<file path="src/rtl/time_preset_loader.sv">
// rtl/time_preset_loader.sv - BCD time preset register with one-hot player load sequencer
//
// Holds an editable BCD time preset while the game is stopped and, on a
// load request, strobes the preset into each player's countdown timer in turn.
//
// Optional feature macro: TIME_PRESET_MMSS_EN (mm:ss preset, digits 1 and 3 max 5).
//
// Ports:
//   CLK       clock, rising edge
//   CLR       synchronous active-high reset
//   CE        command-sampling enable
//   STOP      game stopped; editing/loading allowed only when 1
//   IMPULSE   load request, rising-edge qualified on CE cycles
//   SEL_NEXT  advance edit cursor
//   INC       increment digit under cursor
//   DIN_WE    write DIN into edit register
//   DIN       direct preset value (BCD)
//   O_D       preset value, nonzero only during a load strobe
//   O_LOAD    one-hot load strobe, one bit per player
//   O_CURSOR  selected digit index
//   O_PRESET  edit register contents
//   BUSY      load sequence running
module time_preset_loader #(
  parameter int                  DIGITS         = 4,
  parameter int                  PLAYERS        = 2,
  parameter logic [4*DIGITS-1:0] DEFAULT_PRESET = 16'h0500,
  localparam int                 CW             = (DIGITS > 1) ? $clog2(DIGITS) : 1
) (
  input  logic                  CLK,
  input  logic                  CLR,
  input  logic                  CE,
  input  logic                  STOP,
  input  logic                  IMPULSE,
  input  logic                  SEL_NEXT,
  input  logic                  INC,
  input  logic                  DIN_WE,
  input  logic [4*DIGITS-1:0]   DIN,
  output logic [4*DIGITS-1:0]   O_D,
  output logic [PLAYERS-1:0]    O_LOAD,
  output logic [CW-1:0]         O_CURSOR,
  output logic [4*DIGITS-1:0]   O_PRESET,
  output logic                  BUSY
);

`ifdef TIME_PRESET_MMSS_EN
  localparam bit MMSS = 1'b1;
`else
  localparam bit MMSS = 1'b0;
`endif

  localparam int CHW = (PLAYERS > 1) ? $clog2(PLAYERS) : 1;

  typedef enum logic {IDLE, LOAD} state_t;

  state_t                state;
  logic [CHW-1:0]        ch;
  logic [4*DIGITS-1:0]   preset;
  logic [CW-1:0]         cursor;
  logic                  imp_prev;
  logic [4*DIGITS-1:0]   inc_preset;
  logic [4*DIGITS-1:0]   din_clamped;

  // In mm:ss mode the tens-of-seconds and tens-of-minutes digits stop at 5.
  function automatic logic [3:0] digit_max(input int i);
    return (MMSS && (i == 1 || i == 3)) ? 4'd5 : 4'd9;
  endfunction

  function automatic logic [4*DIGITS-1:0] clamp_digits(input logic [4*DIGITS-1:0] v);
    logic [4*DIGITS-1:0] r;
    r = v;
    for (int i = 0; i < DIGITS; i++) begin
      if (v[4*i +: 4] > digit_max(i))
        r[4*i +: 4] = digit_max(i);
    end
    return r;
  endfunction

  // Only the digit under the cursor changes; >= guards wrap even if a digit
  // were somehow above its maximum.
  always_comb begin
    inc_preset = preset;
    for (int i = 0; i < DIGITS; i++) begin
      if (CW'(i) == cursor) begin
        inc_preset[4*i +: 4] = (preset[4*i +: 4] >= digit_max(i)) ? 4'd0
                                                                  : preset[4*i +: 4] + 4'd1;
      end
    end
  end

  assign din_clamped = clamp_digits(DIN);

  always_ff @(posedge CLK) begin
    if (CLR) begin
      state    <= IDLE;
      ch       <= '0;
      preset   <= clamp_digits(DEFAULT_PRESET);
      cursor   <= '0;
      imp_prev <= 1'b1;  // an IMPULSE held through reset must not load
      O_LOAD   <= '0;
      O_D      <= '0;
      BUSY     <= 1'b0;
    end else begin
      // Previous-sample flag tracks every CE cycle, regardless of STOP or state.
      if (CE)
        imp_prev <= IMPULSE;

      case (state)
        IDLE: begin
          if (CE && STOP) begin
            if (IMPULSE && !imp_prev) begin
              // Channel 0 strobe is issued on the accepting edge itself.
              state  <= LOAD;
              ch     <= '0;
              O_LOAD <= PLAYERS'(1);
              O_D    <= preset;
              BUSY   <= 1'b1;
            end else if (DIN_WE) begin
              preset <= din_clamped;
            end else if (INC) begin
              preset <= inc_preset;
            end else if (SEL_NEXT) begin
              cursor <= (cursor == CW'(DIGITS-1)) ? '0 : cursor + CW'(1);
            end
          end
        end

        LOAD: begin
          // STOP abort ignores CE; remaining channels are skipped.
          if (!STOP || ch == CHW'(PLAYERS-1)) begin
            state  <= IDLE;
            ch     <= '0;
            O_LOAD <= '0;
            O_D    <= '0;
            BUSY   <= 1'b0;
          end else begin
            ch     <= ch + CHW'(1);
            O_LOAD <= PLAYERS'(1) << (ch + CHW'(1));
            O_D    <= preset;
          end
        end

        default: state <= IDLE;
      endcase
    end
  end

  assign O_PRESET = preset;
  assign O_CURSOR = cursor;

endmodule

</file>
<file path="config.mk">
export PLATFORM = asap7
export DESIGN_NAME = time_preset_loader
export DESIGN_NICKNAME = d
export VERILOG_FILES = /design/src/rtl/time_preset_loader.sv
export SDC_FILE = /design/constraint.sdc
export NUM_CORES = 1
export LEC_CHECK = 0
export BUFFER_PORTS_ARGS = -buffer_cell BUFx3_ASAP7_75t_R
export CORE_UTILIZATION = 45
export CORNER = TC
export DETAILED_ROUTE_END_ITERATION = 16
export PLACE_DENSITY = 0.81
export SLEW_MARGIN = 20
export SYNTH_ARGS = -nofsm -noshare
export SYNTH_HDL_FRONTEND = slang
export SYNTH_SLANG_ARGS = --single-unit
</file>
<file path="constraint.sdc">
# times in ps, capacitances in fF
create_clock -name CLK -period 261 [get_ports CLK]
set_input_delay 13.05 -clock CLK [delete_from_list [all_inputs] [get_ports CLK]]
set_output_delay 13.05 -clock CLK [all_outputs]
set_load 1 [all_outputs]
</file>
<file path="asap7_excerpts/config.mk">
# Some lines of asap7/config.mk
# The design's config.mk overrides what is set with ?=.
export DONT_USE_CELLS          = *x1p*_ASAP7* *xp*_ASAP7*
export DONT_USE_CELLS          += SDF* ICG*
export IO_PLACER_H             ?= M4
export IO_PLACER_V             ?= M5
export MIN_ROUTING_LAYER       ?= M2
export MIN_CLK_ROUTING_LAYER   ?= M4
export MAX_ROUTING_LAYER       ?= M7
</file>
<file path="asap7_excerpts/tech.lef">
# Some lines of asap7/lef/asap7_tech_1x_201209.lef
LAYER M2
  TYPE ROUTING ;
  DIRECTION HORIZONTAL ;
  WIDTH 0.018 ;
  PITCH 0.045 0.036 ;
END M2
LAYER M3
  TYPE ROUTING ;
  DIRECTION VERTICAL ;
  PITCH 0.036 ;
  WIDTH 0.018 ;
END M3
LAYER M4
  TYPE ROUTING ;
  DIRECTION HORIZONTAL ;
  PITCH 0.048 ;
  WIDTH 0.024 ;
END M4
LAYER M5
  TYPE ROUTING ;
  DIRECTION VERTICAL ;
  PITCH 0.048 ;
  WIDTH 0.024 ;
END M5
LAYER M6
  TYPE ROUTING ;
  DIRECTION HORIZONTAL ;
  PITCH 0.064 ;
  WIDTH 0.032 ;
END M6
LAYER M7
  TYPE ROUTING ;
  DIRECTION VERTICAL ;
  PITCH 0.064 ;
  WIDTH 0.032 ;
  TYPE ROUTING ;
  DIRECTION VERTICAL ;
END M7
# Some lines of asap7/lef/asap7sc7p5t_28_R_1x_220121a.lef
SITE asap7sc7p5t
  CLASS CORE ;
  SIZE 0.054 BY 0.270 ;
END asap7sc7p5t
</file>
<file path="asap7_excerpts/setRC.tcl">
# Some lines of asap7/setRC.tcl
# kohm/um and fF/um, for estimates until the routed wires are extracted.
set_layer_rc -layer M2 -resistance 4.62311E-02 -capacitance 1.84542E-01
set_layer_rc -layer M3 -resistance 3.63251E-02 -capacitance 1.53955E-01
set_layer_rc -layer M4 -resistance 2.03083E-02 -capacitance 1.89434E-01
set_layer_rc -layer M5 -resistance 1.93005E-02 -capacitance 1.71593E-01
set_layer_rc -layer M6 -resistance 1.18619E-02 -capacitance 1.76146E-01
set_layer_rc -layer M7 -resistance 1.25311E-02 -capacitance 1.47030E-01
set_wire_rc -signal -resistance 3.23151E-02 -capacitance 1.73323E-01
set_wire_rc -clock -resistance 5.13971E-02 -capacitance 1.44549E-01
</file>
<file path="asap7_excerpts/cells.lib">
/* Excerpt of the cell library that the flow read, with its values unchanged. It holds, for a
   selection of cell families, the type with the most total area after synthesis (run 1). Some cells
   of the worst setup path after layout (run 1) are included. Delay tables are given for some arcs
   of that path, cut to the rows and columns near its slews and loads. Where several tables fit an
   arc's edges, the slowest sets its delay; tables that set no delay on this path are left out.
   Further tables are examples, with their first few index points only. All files have the units and
   conditions of the first. Everything else is left out. */
/* asap7/lib/NLDM/asap7sc7p5t_AO_RVT_TT_nldm_211120.lib.gz */
library (asap7sc7p5t_AO_RVT_TT_nldm_211120) {
  delay_model : table_lookup;
  capacitive_load_unit (1,ff);
  leakage_power_unit : "1pW";
  time_unit : "1ps";
  voltage_unit : "1V";
  nom_temperature : 25;
  nom_voltage : 0.7;
  operating_conditions (PVT_0P7V_25C) {
    process : 1;
    temperature : 25;
    voltage : 0.7;
  }
  lu_table_template (delay_template_7x7_x1) {
    variable_1 : input_net_transition;
    variable_2 : total_output_net_capacitance;
  }
  cell (AO32x1_ASAP7_75t_R) {
    area : 0.11664;
    pin (Y) {
      direction : output;
      function : "(A1 * A2 * A3) + (B1 * B2)";
      timing () {
        related_pin : "B1";
        timing_sense : positive_unate;
        timing_type : combinational;
        when : "(A1 * A2 * !A3 * B2)";
        cell_rise (delay_template_7x7_x1) {
          index_1 ("10, 20, 40");
          index_2 ("0.72, 1.44, 2.88");
          values ( \
            "24.3975, 28.3548, 35.023", \
            "27.4928, 31.416, 38.1013", \
            "33.0769, 37.0781, 43.7982" \
          );
        }
      }
    }
    pin (A1) {
      direction : input;
      capacitance : 0.502399;
    }
    pin (A2) {
      direction : input;
      capacitance : 0.416872;
    }
    pin (A3) {
      direction : input;
      capacitance : 0.465327;
    }
    pin (B1) {
      direction : input;
      capacitance : 0.443051;
    }
    pin (B2) {
      direction : input;
      capacitance : 0.401133;
    }
  }
}
/* asap7/lib/NLDM/asap7sc7p5t_INVBUF_RVT_TT_nldm_220122.lib.gz */
library (asap7sc7p5t_INVBUF_RVT_TT_nldm_211120) {
  cell (INVx1_ASAP7_75t_R) {
    area : 0.04374;
    leakage_power () {
      value : 51.1588;
    }
    pin (Y) {
      direction : output;
      function : "!A";
    }
    pin (A) {
      direction : input;
      capacitance : 0.619928;
    }
  }
}
/* asap7/lib/NLDM/asap7sc7p5t_OA_RVT_TT_nldm_211120.lib.gz */
library (asap7sc7p5t_OA_RVT_TT_nldm_211120) {
  cell (OAI22x1_ASAP7_75t_R) {
    area : 0.1458;
    leakage_power () {
      value : 175.944;
    }
    pin (Y) {
      direction : output;
      function : "(!A1 * !A2) + (!B1 * !B2)";
    }
    pin (A1) {
      direction : input;
      capacitance : 1.07027;
    }
    pin (A2) {
      direction : input;
      capacitance : 1.2082;
    }
    pin (B1) {
      direction : input;
      capacitance : 0.978748;
    }
    pin (B2) {
      direction : input;
      capacitance : 1.12179;
    }
  }
}
/* asap7/lib/NLDM/asap7sc7p5t_SEQ_RVT_TT_nldm_220123.lib */
library (asap7sc7p5t_SEQ_RVT_TT_nldm_220123) {
  lu_table_template (delay_template_7x7) {
    variable_1 : input_net_transition;
    variable_2 : total_output_net_capacitance;
  }
  power_lut_template (passive_power_template_7x1) {
    variable_1 : input_transition_time;
  }
  cell (DFFHQNx1_ASAP7_75t_R) {
    area : 0.2916;
    leakage_power () {
      value : 229.737;
    }
    pin (QN) {
      direction : output;
      function : "IQN";
      timing () {
        related_pin : "CLK";
        timing_sense : non_unate;
        timing_type : rising_edge;
        cell_fall (delay_template_7x7) {
          index_1 ("20, 40");
          index_2 ("1.44, 2.88, 5.76, 11.52");
          values ( \
            "55.6394, 63.9543, 76.3841, 97.0178", \
            "61.2689, 69.5821, 82.014, 102.663" \
          );
        }
      }
    }
    pin (CLK) {
      direction : input;
      capacitance : 0.474736;
      internal_power () {
        when : "(!D * !QN)";
        fall_power (passive_power_template_7x1) {
          index_1 ("5, 10");
          values ( \
            "0.573837, 0.570405" \
          );
        }
      }
    }
    pin (D) {
      direction : input;
      capacitance : 0.558822;
    }
    ff (IQN,IQNN) {
      clocked_on : "CLK";
      next_state : "!D";
    }
  }
}
/* asap7/lib/NLDM/asap7sc7p5t_SIMPLE_RVT_TT_nldm_211120.lib.gz */
library (asap7sc7p5t_SIMPLE_RVT_TT_nldm_211120) {
  lu_table_template (delay_template_7x7_x1) {
    variable_1 : input_net_transition;
    variable_2 : total_output_net_capacitance;
  }
  cell (AND4x2_ASAP7_75t_R) {
    area : 0.11664;
    pin (Y) {
      direction : output;
      function : "(A * B * C * D)";
      timing () {
        related_pin : "C";
        timing_sense : positive_unate;
        timing_type : combinational;
        cell_rise (delay_template_7x7_x1) {
          index_1 ("20, 40");
          index_2 ("5.76, 11.52");
          values ( \
            "50.7215, 63.7453", \
            "54.1687, 67.2168" \
          );
        }
      }
    }
    pin (A) {
      direction : input;
      capacitance : 0.594102;
    }
    pin (B) {
      direction : input;
      capacitance : 0.551155;
    }
    pin (C) {
      direction : input;
      capacitance : 0.548683;
    }
    pin (D) {
      direction : input;
      capacitance : 0.565816;
    }
  }
  cell (NAND2x1_ASAP7_75t_R) {
    area : 0.08748;
    pin (Y) {
      direction : output;
      function : "(!A) + (!B)";
      timing () {
        related_pin : "B";
        timing_sense : negative_unate;
        timing_type : combinational;
        cell_rise (delay_template_7x7_x1) {
          index_1 ("10, 20, 40");
          index_2 ("1.44, 2.88");
          values ( \
            "13.1686, 19.0423", \
            "16.7799, 22.6515", \
            "22.5123, 29.8862" \
          );
        }
      }
    }
    pin (A) {
      direction : input;
      capacitance : 0.990183;
    }
    pin (B) {
      direction : input;
      capacitance : 0.990331;
    }
  }
  cell (XNOR2x2_ASAP7_75t_R) {
    area : 0.16038;
    leakage_power () {
      value : 236.537;
    }
    pin (Y) {
      direction : output;
      function : "(A * B) + (!A * !B)";
    }
    pin (A) {
      direction : input;
      capacitance : 0.972655;
    }
    pin (B) {
      direction : input;
      capacitance : 0.940348;
    }
  }
}
</file>
The excerpt's cells in the synthesized netlist (run 1)
{ "synth_cells_by_type": {"columns": ["cell_type", "n", "total_area_um2"], "rows": [
  ["DFFHQNx1", 39, 11.372],
  ["OAI22x1", 16, 2.333],
  ["INVx1", 43, 1.881],
  ["XNOR2x2", 8, 1.283],
  ["AO32x1", 9, 1.050],
  ["NAND2x1", 11, 0.962],
  ["AND4x2", 2, 0.233],
  ["types not in the excerpt (22)", 120, 12.276],
  ["total", 248, 31.391]
]} }

Cell delays on the worst setup path of the routed design (run 1)
Loads are pin plus wire capacitance. Wire resistance can move a delay away from a plain table lookup.
{ "layout_launch": {"path_type": "register to register", "launch_clock_arrival_ps": 53.0} }
{ "layout_path_arcs": {"columns": ["cell_type", "arc", "edge_in_out", "wire_delay_in_ps", "input_transition_ps", "fanout", "load_fF", "arc_delay_ps"], "rows": [
  ["DFFHQNx1", "CLK->QN", "rise->fall", 0.0, 36.0, 4, 3.23, 69.9],
  ["NAND2x1", "B->Y", "fall->rise", 0.2, 37.8, 3, 1.92, 24.3],
  ["AND4x2", "C->Y", "rise->rise", 0.1, 27.4, 15, 11.32, 63.2],
  ["OA211x2", "B->Y", "rise->rise", 3.1, 63.2, 1, 0.59, 36.6],
  ["AO32x1", "B1->Y", "rise->rise", 0.1, 11.5, 1, 0.63, 24.4]
]} }
{ "layout_capture": {"arrival_ps": 274.8, "t_required_ps": 303.8, "setup_slack_ps": 29.0} }

==> summary.md, run 1 <==
| Metric | Value |
|---|---|
| Outcome | `finished, final reports clean` |
| Ant. Diodes | `0` |
| Minimum clock period | `232 ps` |
| Hold Path Class | `input port to register` |
| Setup CP Type | `register to register` |
| R2R Path End | `O_PRESET[11]$_SDFFE_PP0P_` |
| CP bufs+invs | `0` |
| P_int | `about 0.26 mW` |
| Reg-to-reg critical path startpoint | `imp_prev$_SDFFE_PP1P_` |
| Placed insts | `354` |
| Top Usage Layer GRT | `M2` |
| Switch Pwr | `0.0991 mW` |
| Remaining Overflow, GRT | `0` |
| Post-synthesis simple-gate area fraction | `17.5%` |
| Post-CTS Setup Inserts | `0` |
| Pwr/cell area | `9300 mW/mm^2` |
| Num CTS Buffers | `5` |
| Fin Setup TNS | `0 ps` |
| VDD IR max | `2.11 mV` |
| GPL Wtd Cong | `0.550` |
| Avg WL per Cell | `1.71 um` |
| Iter 0 DRT Violations | `85` |
| Die W | `10.4 um` |
| CP top delay family | `simple AND/OR/NAND/NOR gates` |
| Leakage | `37.2 nW` |
| Sink Count | `39` |
| Final hold viol count | `0` |
| M3 Track Usage GR | `14.9%` |
| Placed Area | `37.0 um^2` |
| Top cell type's share of synthesized area | `between 30% and 40%` |
| CTS H-tree lvls | `2` |
| Adder-cell share of the synthesized area | `0%` |
| Vias in the first global route | `~2,300` |
| Mean Syn Cell Area | `0.127 um^2` |
| Total routed wirelength | `around 640 um` |
| Sequential share of the synthesized area | `36.2%` |
| Die Y | `10.4 um` |
| Hold Path Stages | `3` |
| Mapped Nets | `272` |
| Pin count of the biggest net entering global routing | `18` |
| Area growth syn-to-layout | `23.6%` |
| Worst Tran Pin Value | `around 110 ps` |
| Final cycle utilization of the critical path | `approximately nine tenths` |
| Seq cells post-synth | `39` |
| Vias | `2,488` |
| Final Max Tran Viols | `0` |
| # fillers | `357` |
| GRT Util Overall | `7.30%` |
| Max-slew headroom | `66.4%` |
| # DRC | `0` |
| Share of cells above drive strength 1 | `42.0%` |
| Nets | `340` |
| Max stage delay cell, worst path | `DFFHQNx1` |
| Startpoint Class | `register` |
| Critical Path RT | `304 ps` |
| Routed Antenna Nets | `0` |
| Cell variety after synth | `29` |
| Synth top area cells | `DFFHQNx1 (36%), OAI22x1 (7.4%), INVx1 (6.0%)` |
| Worst skew pair latency | `roughly 54 ps` |
| Arrival time worst endpoint | `275 ps` |
| Initial Util | `~47%` |
| Reg2reg setup slack | `just under 30 ps` |
| Synthesized area | `31.4 um^2` |
| Final setup fails | `0` |
| Clock skew | `5.10 ps` |
| Gate power share | `18.2%` |
| Max_cap viols | `0` |
| First-pass GRT wire length | `1030 um` |
| Switch share | `27.4%` |
| Yosys warnings | `1` |
| Most frequent cells in the layout | `BUFx3 (63), INVx1 (43), DFFHQNx1 (39)` |
| Largest family of logic cells by synthesized area | `compound AO/OA/AOI/OAI gates` |
| Syn Inst Count | `248` |
| Yosys top cell by area | `DFFHQNx1` |
| Unrepaired setup endpoints after global routing | `no` |
| Post-route cell area | `38.8 um^2` |
| Post-synthesis xor/xnor area fraction | `under 10%` |
| M4 usage | `1.82%` |
| CTS tree | `done` |
| DR pass1 iterations | `4` |
| Total die area | `107 um^2` |
| CTS Buffer Depth | `2` |
| Most common cell after layout, fill and taps aside | `BUFx3` |
| Max Clk Rate | `4310 MHz` |
| Hold Crit Start | `DIN[2]` |
| Compound-Gate Fraction of Synth Area | `28.8%` |
| Register-to-Register Path Depth | `4` |
| Share of power burned in registers | `52.7%` |
| IO Pins | `61` |
| HPWL after detailed placement | `about 480 um` |
| Hold Path Sink | `O_PRESET[2]$_SDFFE_PP0P_` |
| PortBufs | `60` |
| Cell Count, Final, Fillers Out | `377` |
| CP max stage delay | `70 ps` |
| Row count | `30` |
| CTS root buffer | `BUFx2` |
| DR vias/cell | `6.60` |
| Crit path max fanout | `15` |
| Clock Power Share | `about 29%` |
| Worst-path clk slew | `36 ps` |
| Global routing usage on M2 | `15.4%` |
| Setup crit end kind | `register` |
| Final Core Density | `57.6%` |
| Total core area | `67.4 um^2` |
| Critical path, cell by cell | `NAND2x1, AND4x2, OA211x2, AO32x1` |
[cell type report]
cell class | instances | area [um^2] | share of cell area [%]
clock buffer | 7 | 0.685 | 1.77
tap | 60 | 1.75 | 4.51
clock inverter | 1 | 0.0729 | 0.188
timing repair buffer | 79 | 6.75 | 17.4
multi-input combinational | 145 | 16.1 | 41.5
sequential | 39 | 11.4 | 29.3
inverter | 46 | 2.06 | 5.30
[per-layer routing]
layer | routed length, um | part of all wire [%]
M2 | 220 | 34
M3 | 326 | 51
M4 | 58 | 9.0
M5 | 39 | 6.1
M6 | 0 | 0
M7 | 0 | 0
[stage by stage]
step / hold WS (ps) / worst slack, ps / total power, mW
after floorplan: 34.7 / 35.1 / 0.243
after CTS: 0.418 / 29.6 / 0.361
final: 4.14 / 29.0 / 0.361
after global routing: 1.00 / 21.1 / 0.370
after global placement: 41.9 / 33.2 / 0.260
after detailed placement: 42.2 / 31.0 / 0.260
[state kept, by name, summed over array words and instances (netlist names)]
name	flops
O_LOAD	2
O_D	16
O_CURSOR	2
state	1
O_PRESET	16
BUSY	1
imp_prev	1
[kinds of logic after synthesis]
group | Yosys count
AOI/OAI and AO/OA | 75
DFF | 39
buffers and inverters | 64
xor gates and xnor gates | 10
and+or+nand+nor | 60
[worst max-delay path by stage]
stage | startpoint | to | slack, ps | depth (start not counted)
2_1_floorplan | state$_SDFF_PP0_ | O_PRESET[6]$_SDFFE_PP0P_ | 35 | 5
3_3_place_gp | imp_prev$_SDFFE_PP1P_ | O_PRESET[0]$_SDFFE_PP0P_ | 33 | 4
3_5_place_dp | imp_prev$_SDFFE_PP1P_ | O_PRESET[0]$_SDFFE_PP0P_ | 31 | 4
4_1_cts | imp_prev$_SDFFE_PP1P_ | O_PRESET[7]$_SDFFE_PP0P_ | 30 | 4
5_1_grt | imp_prev$_SDFFE_PP1P_ | O_PRESET[7]$_SDFFE_PP0P_ | 21 | 4
6_report | imp_prev$_SDFFE_PP1P_ | O_PRESET[11]$_SDFFE_PP0P_ | 29 | 4
[what timing repair did]
item | in CTS | in global routing
endpoints found under the hold margin | 13 | 3
hold buffers | 12 | 3
resized for setup | 0 | 0
[worst min-delay path: stages]
cell and delay [ps]:
BUFx3 14, AO32x1 18, OA211x2 30
[power by group through the flow]
| stage | Sequential (mW) | Clock [mW] | Combinational, mW |
|---|---|---|---|
| 2_1_floorplan | 0.194 | 0 | 0.0493 |
| 3_3_place_gp | 0.198 | 0 | 0.0615 |
| 3_5_place_dp | 0.198 | 0 | 0.0619 |
| 4_1_cts | 0.190 | 0.106 | 0.0650 |
| 5_1_grt | 0.191 | 0.111 | 0.0686 |
| 6_report | 0.190 | 0.105 | 0.0657 |
[synthesized netlist by cell type, drive strengths merged]
cell / number
AND3: 9
OAI21: 2
AND2: 5
AOI21: 5
OR5: 1
BUF: 18
AO31: 1
INV: 46
OR4: 3
NAND2: 11
AND4: 9
OAI22: 16
AO21: 14
DFFHQN: 39
XOR2: 2
NOR2: 10
OA211: 10
XNOR2: 8
OA21: 13
AOI211: 5
AO32: 9
OR2: 1
OR3: 11
No activity file was read; power rests on OpenSTA's default activity.
==> inputs of run 2 (changes only) <==
--- a/config.mk
+++ b/config.mk
@@ -5,11 +5,11 @@
 export SDC_FILE = /design/constraint.sdc
 export NUM_CORES = 1
 export LEC_CHECK = 0
-export BUFFER_PORTS_ARGS = -buffer_cell BUFx3_ASAP7_75t_R
 export CORE_UTILIZATION = 45
 export CORNER = TC
 export DETAILED_ROUTE_END_ITERATION = 16
-export PLACE_DENSITY = 0.81
+export DONT_BUFFER_PORTS = 1
+export PLACE_DENSITY = 0.73
 export SLEW_MARGIN = 20
 export SYNTH_ARGS = -nofsm -noshare
 export SYNTH_HDL_FRONTEND = slang
==> run 2 against run 1 <==
Effect of this change: non-clock buffer count shrank 43; count of clock-buffer cells in the layout unchanged; utilization down 6.0 points; sequential share of layout area up 3.4 points; register-to-register slack worse by 7 ps; combinational power decreased by 18%; power is 3.0% lower; critical path depth rose by 1; clock power about the same; critical path type unchanged.
==> summary.md, run 2 (synthesized netlist as in run 1, its figures left out) <==
| Metric | Value |
|---|---|
| HPWL after detailed placement | `466 um (-1.9%)` |
| Num CTS Buffers | `5 (unchanged)` |
| VDD IR max | `2.16 mV (+2.1%)` |
| Iter 0 DRT Violations | `49 (-42%)` |
| Crit path max fanout | `15 (unchanged)` |
| Vias | `2,309 (-7.2%)` |
| Most common cell after layout, fill and taps aside | `INVx1` |
| Most frequent cells in the layout | `INVx1 (43), DFFHQNx1 (39), BUFx2 (37)` |
| Avg WL per Cell | `2.01 um (+18%)` |
| Max Clk Rate | `4190 MHz (-2.8%)` |
| PortBufs | `0 (-100%)` |
| Worst skew pair latency | `55 ps (about the same)` |
| # DRC | `0 (unchanged)` |
| First-pass GRT wire length | `1050 um (+2.1%)` |
| Hold WS | `1.01 ps (-3.13 ps)` |
| Clock skew | `5.43 ps (+0.330 ps)` |
| Unrepaired setup endpoints after global routing | `no` |
| CTS Buffer Depth | `2 (unchanged)` |
| Initial Util | `46.6% (unchanged)` |
| Ant. Diodes | `0 (unchanged)` |
| Max_cap viols | `0 (unchanged)` |
| Setup ws final | `22.2 ps (-6.78 ps)` |
| CTS tree | `done` |
| Cell Count, Final, Fillers Out | `334 (-11%)` |
| Setup CP Type | `register to register` |
| DR pass1 iterations | `3 (-1)` |
| Total routed wirelength | `672 um (+4.3%)` |
| Final hold viol count | `0 (unchanged)` |
| Fin Setup TNS | `0 ps (unchanged)` |
| Total core area | `67.4 um^2 (unchanged)` |
| Design Power | `0.350 mW (-3.0%)` |
| GRT Util Overall | `7.71% (+0.41 points)` |
| Worst-path clk slew | `39 ps (+3 ps)` |
| Row count | `30 (unchanged)` |
| Hold Path Stages | `3 (unchanged)` |
| Total die area | `107 um^2 (unchanged)` |
| Leakage | `29.3 nW (-21%)` |
| Post-CTS Setup Inserts | `0 (unchanged)` |
| Arrival time worst endpoint | `296 ps (+21 ps)` |
| Outcome | `finished, final reports clean` |
| Final cycle utilization of the critical path | `91.5% (+2.6 points)` |
| CTS H-tree lvls | `2 (unchanged)` |
| Placed insts | `294 (-17%)` |
| Minimum clock period | `239 ps (+6.78 ps)` |
| Startpoint Class | `register` |
| Sink Count | `39 (unchanged)` |
| Worst Tran Pin Value | `111 ps (+3.66 ps)` |
| Max-slew headroom | `65.3% (-1.1 points)` |
| Die Y | `10.4 um (unchanged)` |
| GPL Wtd Cong | `0.559 (+1.6%)` |
| Share of cells above drive strength 1 | `32.8% (-9.1 points)` |
| Pin count of the biggest net entering global routing | `18 (unchanged)` |
| Post-place setup slack | `30.8 ps (-0.138 ps)` |
| Nets | `297 (-13%)` |
| Critical Path RT | `318 ps (+14 ps)` |
| Vias in the first global route | `2,166 (-7.4%)` |
| Die W | `10.4 um (unchanged)` |
| CTS root buffer | `BUFx2` |
| Register-to-Register Path Depth | `5 (+1)` |
| Placed Area | `31.7 um^2 (-14%)` |
| Setup crit end kind | `register` |
| Pwr/cell area | `10,100 mW/mm^2 (+8.1%)` |
| Area growth syn-to-layout | `10.9%` |
| Remaining Overflow, GRT | `0 (unchanged)` |
| Final Core Density | `51.7% (-6.0 points)` |
| Final Max Tran Viols | `0 (unchanged)` |
| Routed Antenna Nets | `0 (unchanged)` |
| Post-route cell area | `34.8 um^2 (-10%)` |
| Hold Path Class | `input port to register` |
| DR vias/cell | `6.91 (+4.8%)` |
| IO Pins | `61 (unchanged)` |
| Final setup fails | `0 (unchanged)` |
run 2: layout make-up:
class / instances / area (um^2)
clock buffer: 7 / 0.685
clock inverter: 1 / 0.0729
fill: 392 / 32.6
inverter: 46 / 2.06
multi-input combinational: 145 / 16.1
sequential: 39 / 11.4
tap: 60 / 1.75
timing repair buffer: 36 / 2.74
run 2: layer usage:
metal / wire, um / GRT usage, % / part of all wire [%]
M7: 0 / 0 / 0
M6: 0 / 0 / 0
M5: 40 / 3.37 / 6.0
M4: 71 / 3.31 / 11
M3: 303 / 14.2 / 45
M2: 256 / 17.0 / 38
run 2: worst paths after layout:
kind / start / slack [ps] / to
worst max-delay path: imp_prev$_SDFFE_PP1P_ / 22 / O_PRESET[13]$_SDFFE_PP0P_
worst min-delay path: CLR / 1 / O_PRESET[12]$_SDFFE_PP0P_
worst max register to register: imp_prev$_SDFFE_PP1P_ / 22 / O_PRESET[13]$_SDFFE_PP0P_
worst min register to register: O_D[6]$_SDFFE_PP0P_ / 52 / O_D[6]$_SDFFE_PP0P_
run 2: what timing repair did:
item                                    in CTS  in global routing
endpoints found under the setup margin       0                  0
gates resized for setup                      0                  0
hold endpoints to repair                    37                  3
hold buffers                                29                  3
run 2: power by group:
group          switching, mW  internal (mW)
Sequential           0.00844          0.182
Clock                 0.0617         0.0440
Combinational         0.0257         0.0284
Total                 0.0959          0.254
run 2: worst max-delay path, stage by stage, from the launching register on:
cell and delay (ps):
DFFHQNx1 71, NAND2x1 24, AND4x2 64, AND4x1 42, AOI211x1 12, BUFx2 25
==> inputs of run 3 (changes only) <==
==> constraint.sdc (replaced) <==
# times in ps, capacitances in fF
create_clock -name CLK -period 265 [get_ports CLK]
set_input_delay 13.25 -clock CLK [delete_from_list [all_inputs] [get_ports CLK]]
set_output_delay 13.25 -clock CLK [all_outputs]
set_load 1 [all_outputs]
==> run 3 against run 2 <==
Effect of this change: worst setup slack better by 2.4 ps; critical endpoint unchanged; count of clock-buffer cells in the layout stayed put; power is 2.1% lower; hold slack better by 0.32 ps; utilization is 0.13 points lower; final area is 0.25% lower; clock power hardly changed; critical path depth stayed put; die area stayed put; sequential share of layout area is 0.082 points higher; sequential power hardly changed.
==> summary.md, run 3 (synthesized netlist as in run 1, its figures left out) <==
| Metric | Value |
|---|---|
| Outcome | `finished, final reports clean` |
| Die W | `10.4 um (unchanged)` |
| Hold Path Class | `input port to register` |
| Total die area | `107 um^2 (unchanged)` |
| Area growth syn-to-layout | `10.6%` |
| Minimum clock period | `240 ps (+1.63 ps)` |
| Most frequent cells in the layout | `INVx1 (43), DFFHQNx1 (39), BUFx2 (37)` |
| CTS root buffer | `BUFx2` |
| CTS Buffer Depth | `2 (unchanged)` |
| Vias | `2,342 (+1.4%)` |
| Setup crit end kind | `register` |
| Max-slew headroom | `66.2% (+0.91 points)` |
| Max_cap viols | `0 (unchanged)` |
| Final hold viol count | `0 (unchanged)` |
| Setup ws final | `24.6 ps (+2.37 ps)` |
| Remaining Overflow, GRT | `0 (unchanged)` |
| Ant. Diodes | `0 (unchanged)` |
| Iter 0 DRT Violations | `57 (+16%)` |
| VDD IR max | `2.65 mV (+23%)` |
| First-pass GRT wire length | `1040 um (-1.5%)` |
| Nets | `296 (-0.34%)` |
| Crit path max fanout | `15 (unchanged)` |
| Critical path, cell by cell | `NAND2x1, AND4x2, AND4x1, AOI211x1, BUFx2` |
| Worst Tran Pin Value | `108 ps (-2.92 ps)` |
| GPL Wtd Cong | `0.559 (about the same)` |
| Die Y | `10.4 um (unchanged)` |
| IO Pins | `61 (unchanged)` |
| Arrival time worst endpoint | `294 ps (-2 ps)` |
| Pwr/cell area | `9870 mW/mm^2 (-1.9%)` |
| Share of cells above drive strength 1 | `32.6% (-0.25 points)` |
| Final cycle utilization of the critical path | `90.7% (-0.76 points)` |
| Max Clk Rate | `4160 MHz (-0.68%)` |
| Worst-path clk slew | `40 ps (about the same)` |
| Most common cell after layout, fill and taps aside | `INVx1` |
| Final setup fails | `0 (unchanged)` |
| Initial Util | `46.6% (unchanged)` |
| Placed Area | `31.6 um^2 (-0.28%)` |
| Post-place setup slack | `34.5 ps (+3.69 ps)` |
| Avg WL per Cell | `1.98 um (-1.6%)` |
| Final Max Tran Viols | `0 (unchanged)` |
| Post-route cell area | `34.7 um^2 (-0.25%)` |
| Leakage | `29.2 nW (-0.29%)` |
| Setup CP Type | `register to register` |
| Max stage delay cell, worst path | `DFFHQNx1` |
| Critical Path RT | `318 ps (about the same)` |
| # DRC | `0 (unchanged)` |
| Routed Antenna Nets | `0 (unchanged)` |
| Pin count of the biggest net entering global routing | `18 (unchanged)` |
| Worst skew pair latency | `54 ps (about the same)` |
| Clock skew | `5.55 ps (+0.117 ps)` |
| CP max stage delay | `71 ps (about the same)` |
| Total routed wirelength | `659 um (-1.9%)` |
| Startpoint Class | `register` |
| Fin Setup TNS | `0 ps (unchanged)` |
| Sink Count | `39 (unchanged)` |
| PortBufs | `0 (unchanged)` |
| Post-CTS Setup Inserts | `0 (unchanged)` |
| CTS resizes | `0 (unchanged)` |
| CTS tree | `done` |
| GRT Util Overall | `7.51% (-0.19 points)` |
| Total core area | `67.4 um^2 (unchanged)` |
| Unrepaired setup endpoints after global routing | `no` |
| Num CTS Buffers | `5 (unchanged)` |
| HPWL after detailed placement | `457 um (-1.9%)` |
| Row count | `30 (unchanged)` |
| DR pass1 iterations | `3 (unchanged)` |
| CTS H-tree lvls | `2 (unchanged)` |
| DR vias/cell | `7.03 (+1.7%)` |
| Vias in the first global route | `2,233 (+3.1%)` |
==> run 3: power by group <==
part / leakage, nW / total (mW) / internal [mW] / switching (mW)
Sequential: 8.57 / 0.187 / 0.179 / 0.00851
Combinational: 19.8 / 0.0525 / 0.0277 / 0.0247
Clock: 0.861 / 0.103 / 0.0434 / 0.0592
==> run 3: final cells by class <==
type | count | area (um^2)
multi-input combinational | 145 | 16.1
clock buffer | 7 | 0.685
fill | 378 | 32.6
inverter | 46 | 2.06
sequential | 39 | 11.4
clock inverter | 1 | 0.0729
tap | 60 | 1.75
timing repair buffer | 35 | 2.65
==> run 3: final timing paths <==
path                         startpoint  slack [ps]  cells after the start                   endpoint
setup / recovery  imp_prev$_SDFFE_PP1P_          25                      5  O_PRESET[13]$_SDFFE_PP0P_
hold / removal                   DIN[2]           1                      3   O_PRESET[2]$_SDFFE_PP0P_
setup reg to reg  imp_prev$_SDFFE_PP1P_          25                      5  O_PRESET[13]$_SDFFE_PP0P_
hold reg to reg     O_D[9]$_SDFFE_PP0P_          52                      1        O_D[9]$_SDFFE_PP0P_
==> run 3: timing repair <==
action,4_1_cts,5_1_grt
endpoints found under the setup margin,0,0
hold buffers,32,0
hold endpoints to repair,36,0
==> run 3: metrics by stage <==
step	instances	total power [mW]	utilization (%)	hold WS, ps
after CTS	333	0.344	51.5	1.25
after global routing	333	0.350	51.5	0.121
final	333	0.343	51.5	1.33
after detailed placement	293	0.238	46.9	9.40
after floorplan	248	0.240	-	34.9
after global placement	293	0.238	46.9	9.23
==> run 3: layer usage <==
metal  track usage (%)  wire [um]  up-vias
M1                   -          -      899
M7                   0          0        -
M4                3.94         80       40
M5                2.98         37        0
M6                   0          0        0
M3                14.2        303      169
M2                15.7        237     1234
==> run 3: critical path: cells and delay by family, from the launching register on <==
family	cells	cell delay, ps
AO/OA/AOI/OAI	1	12
buffers and inverters	1	25
AND/OR/NAND/NOR	3	129
flip-flops	1	71
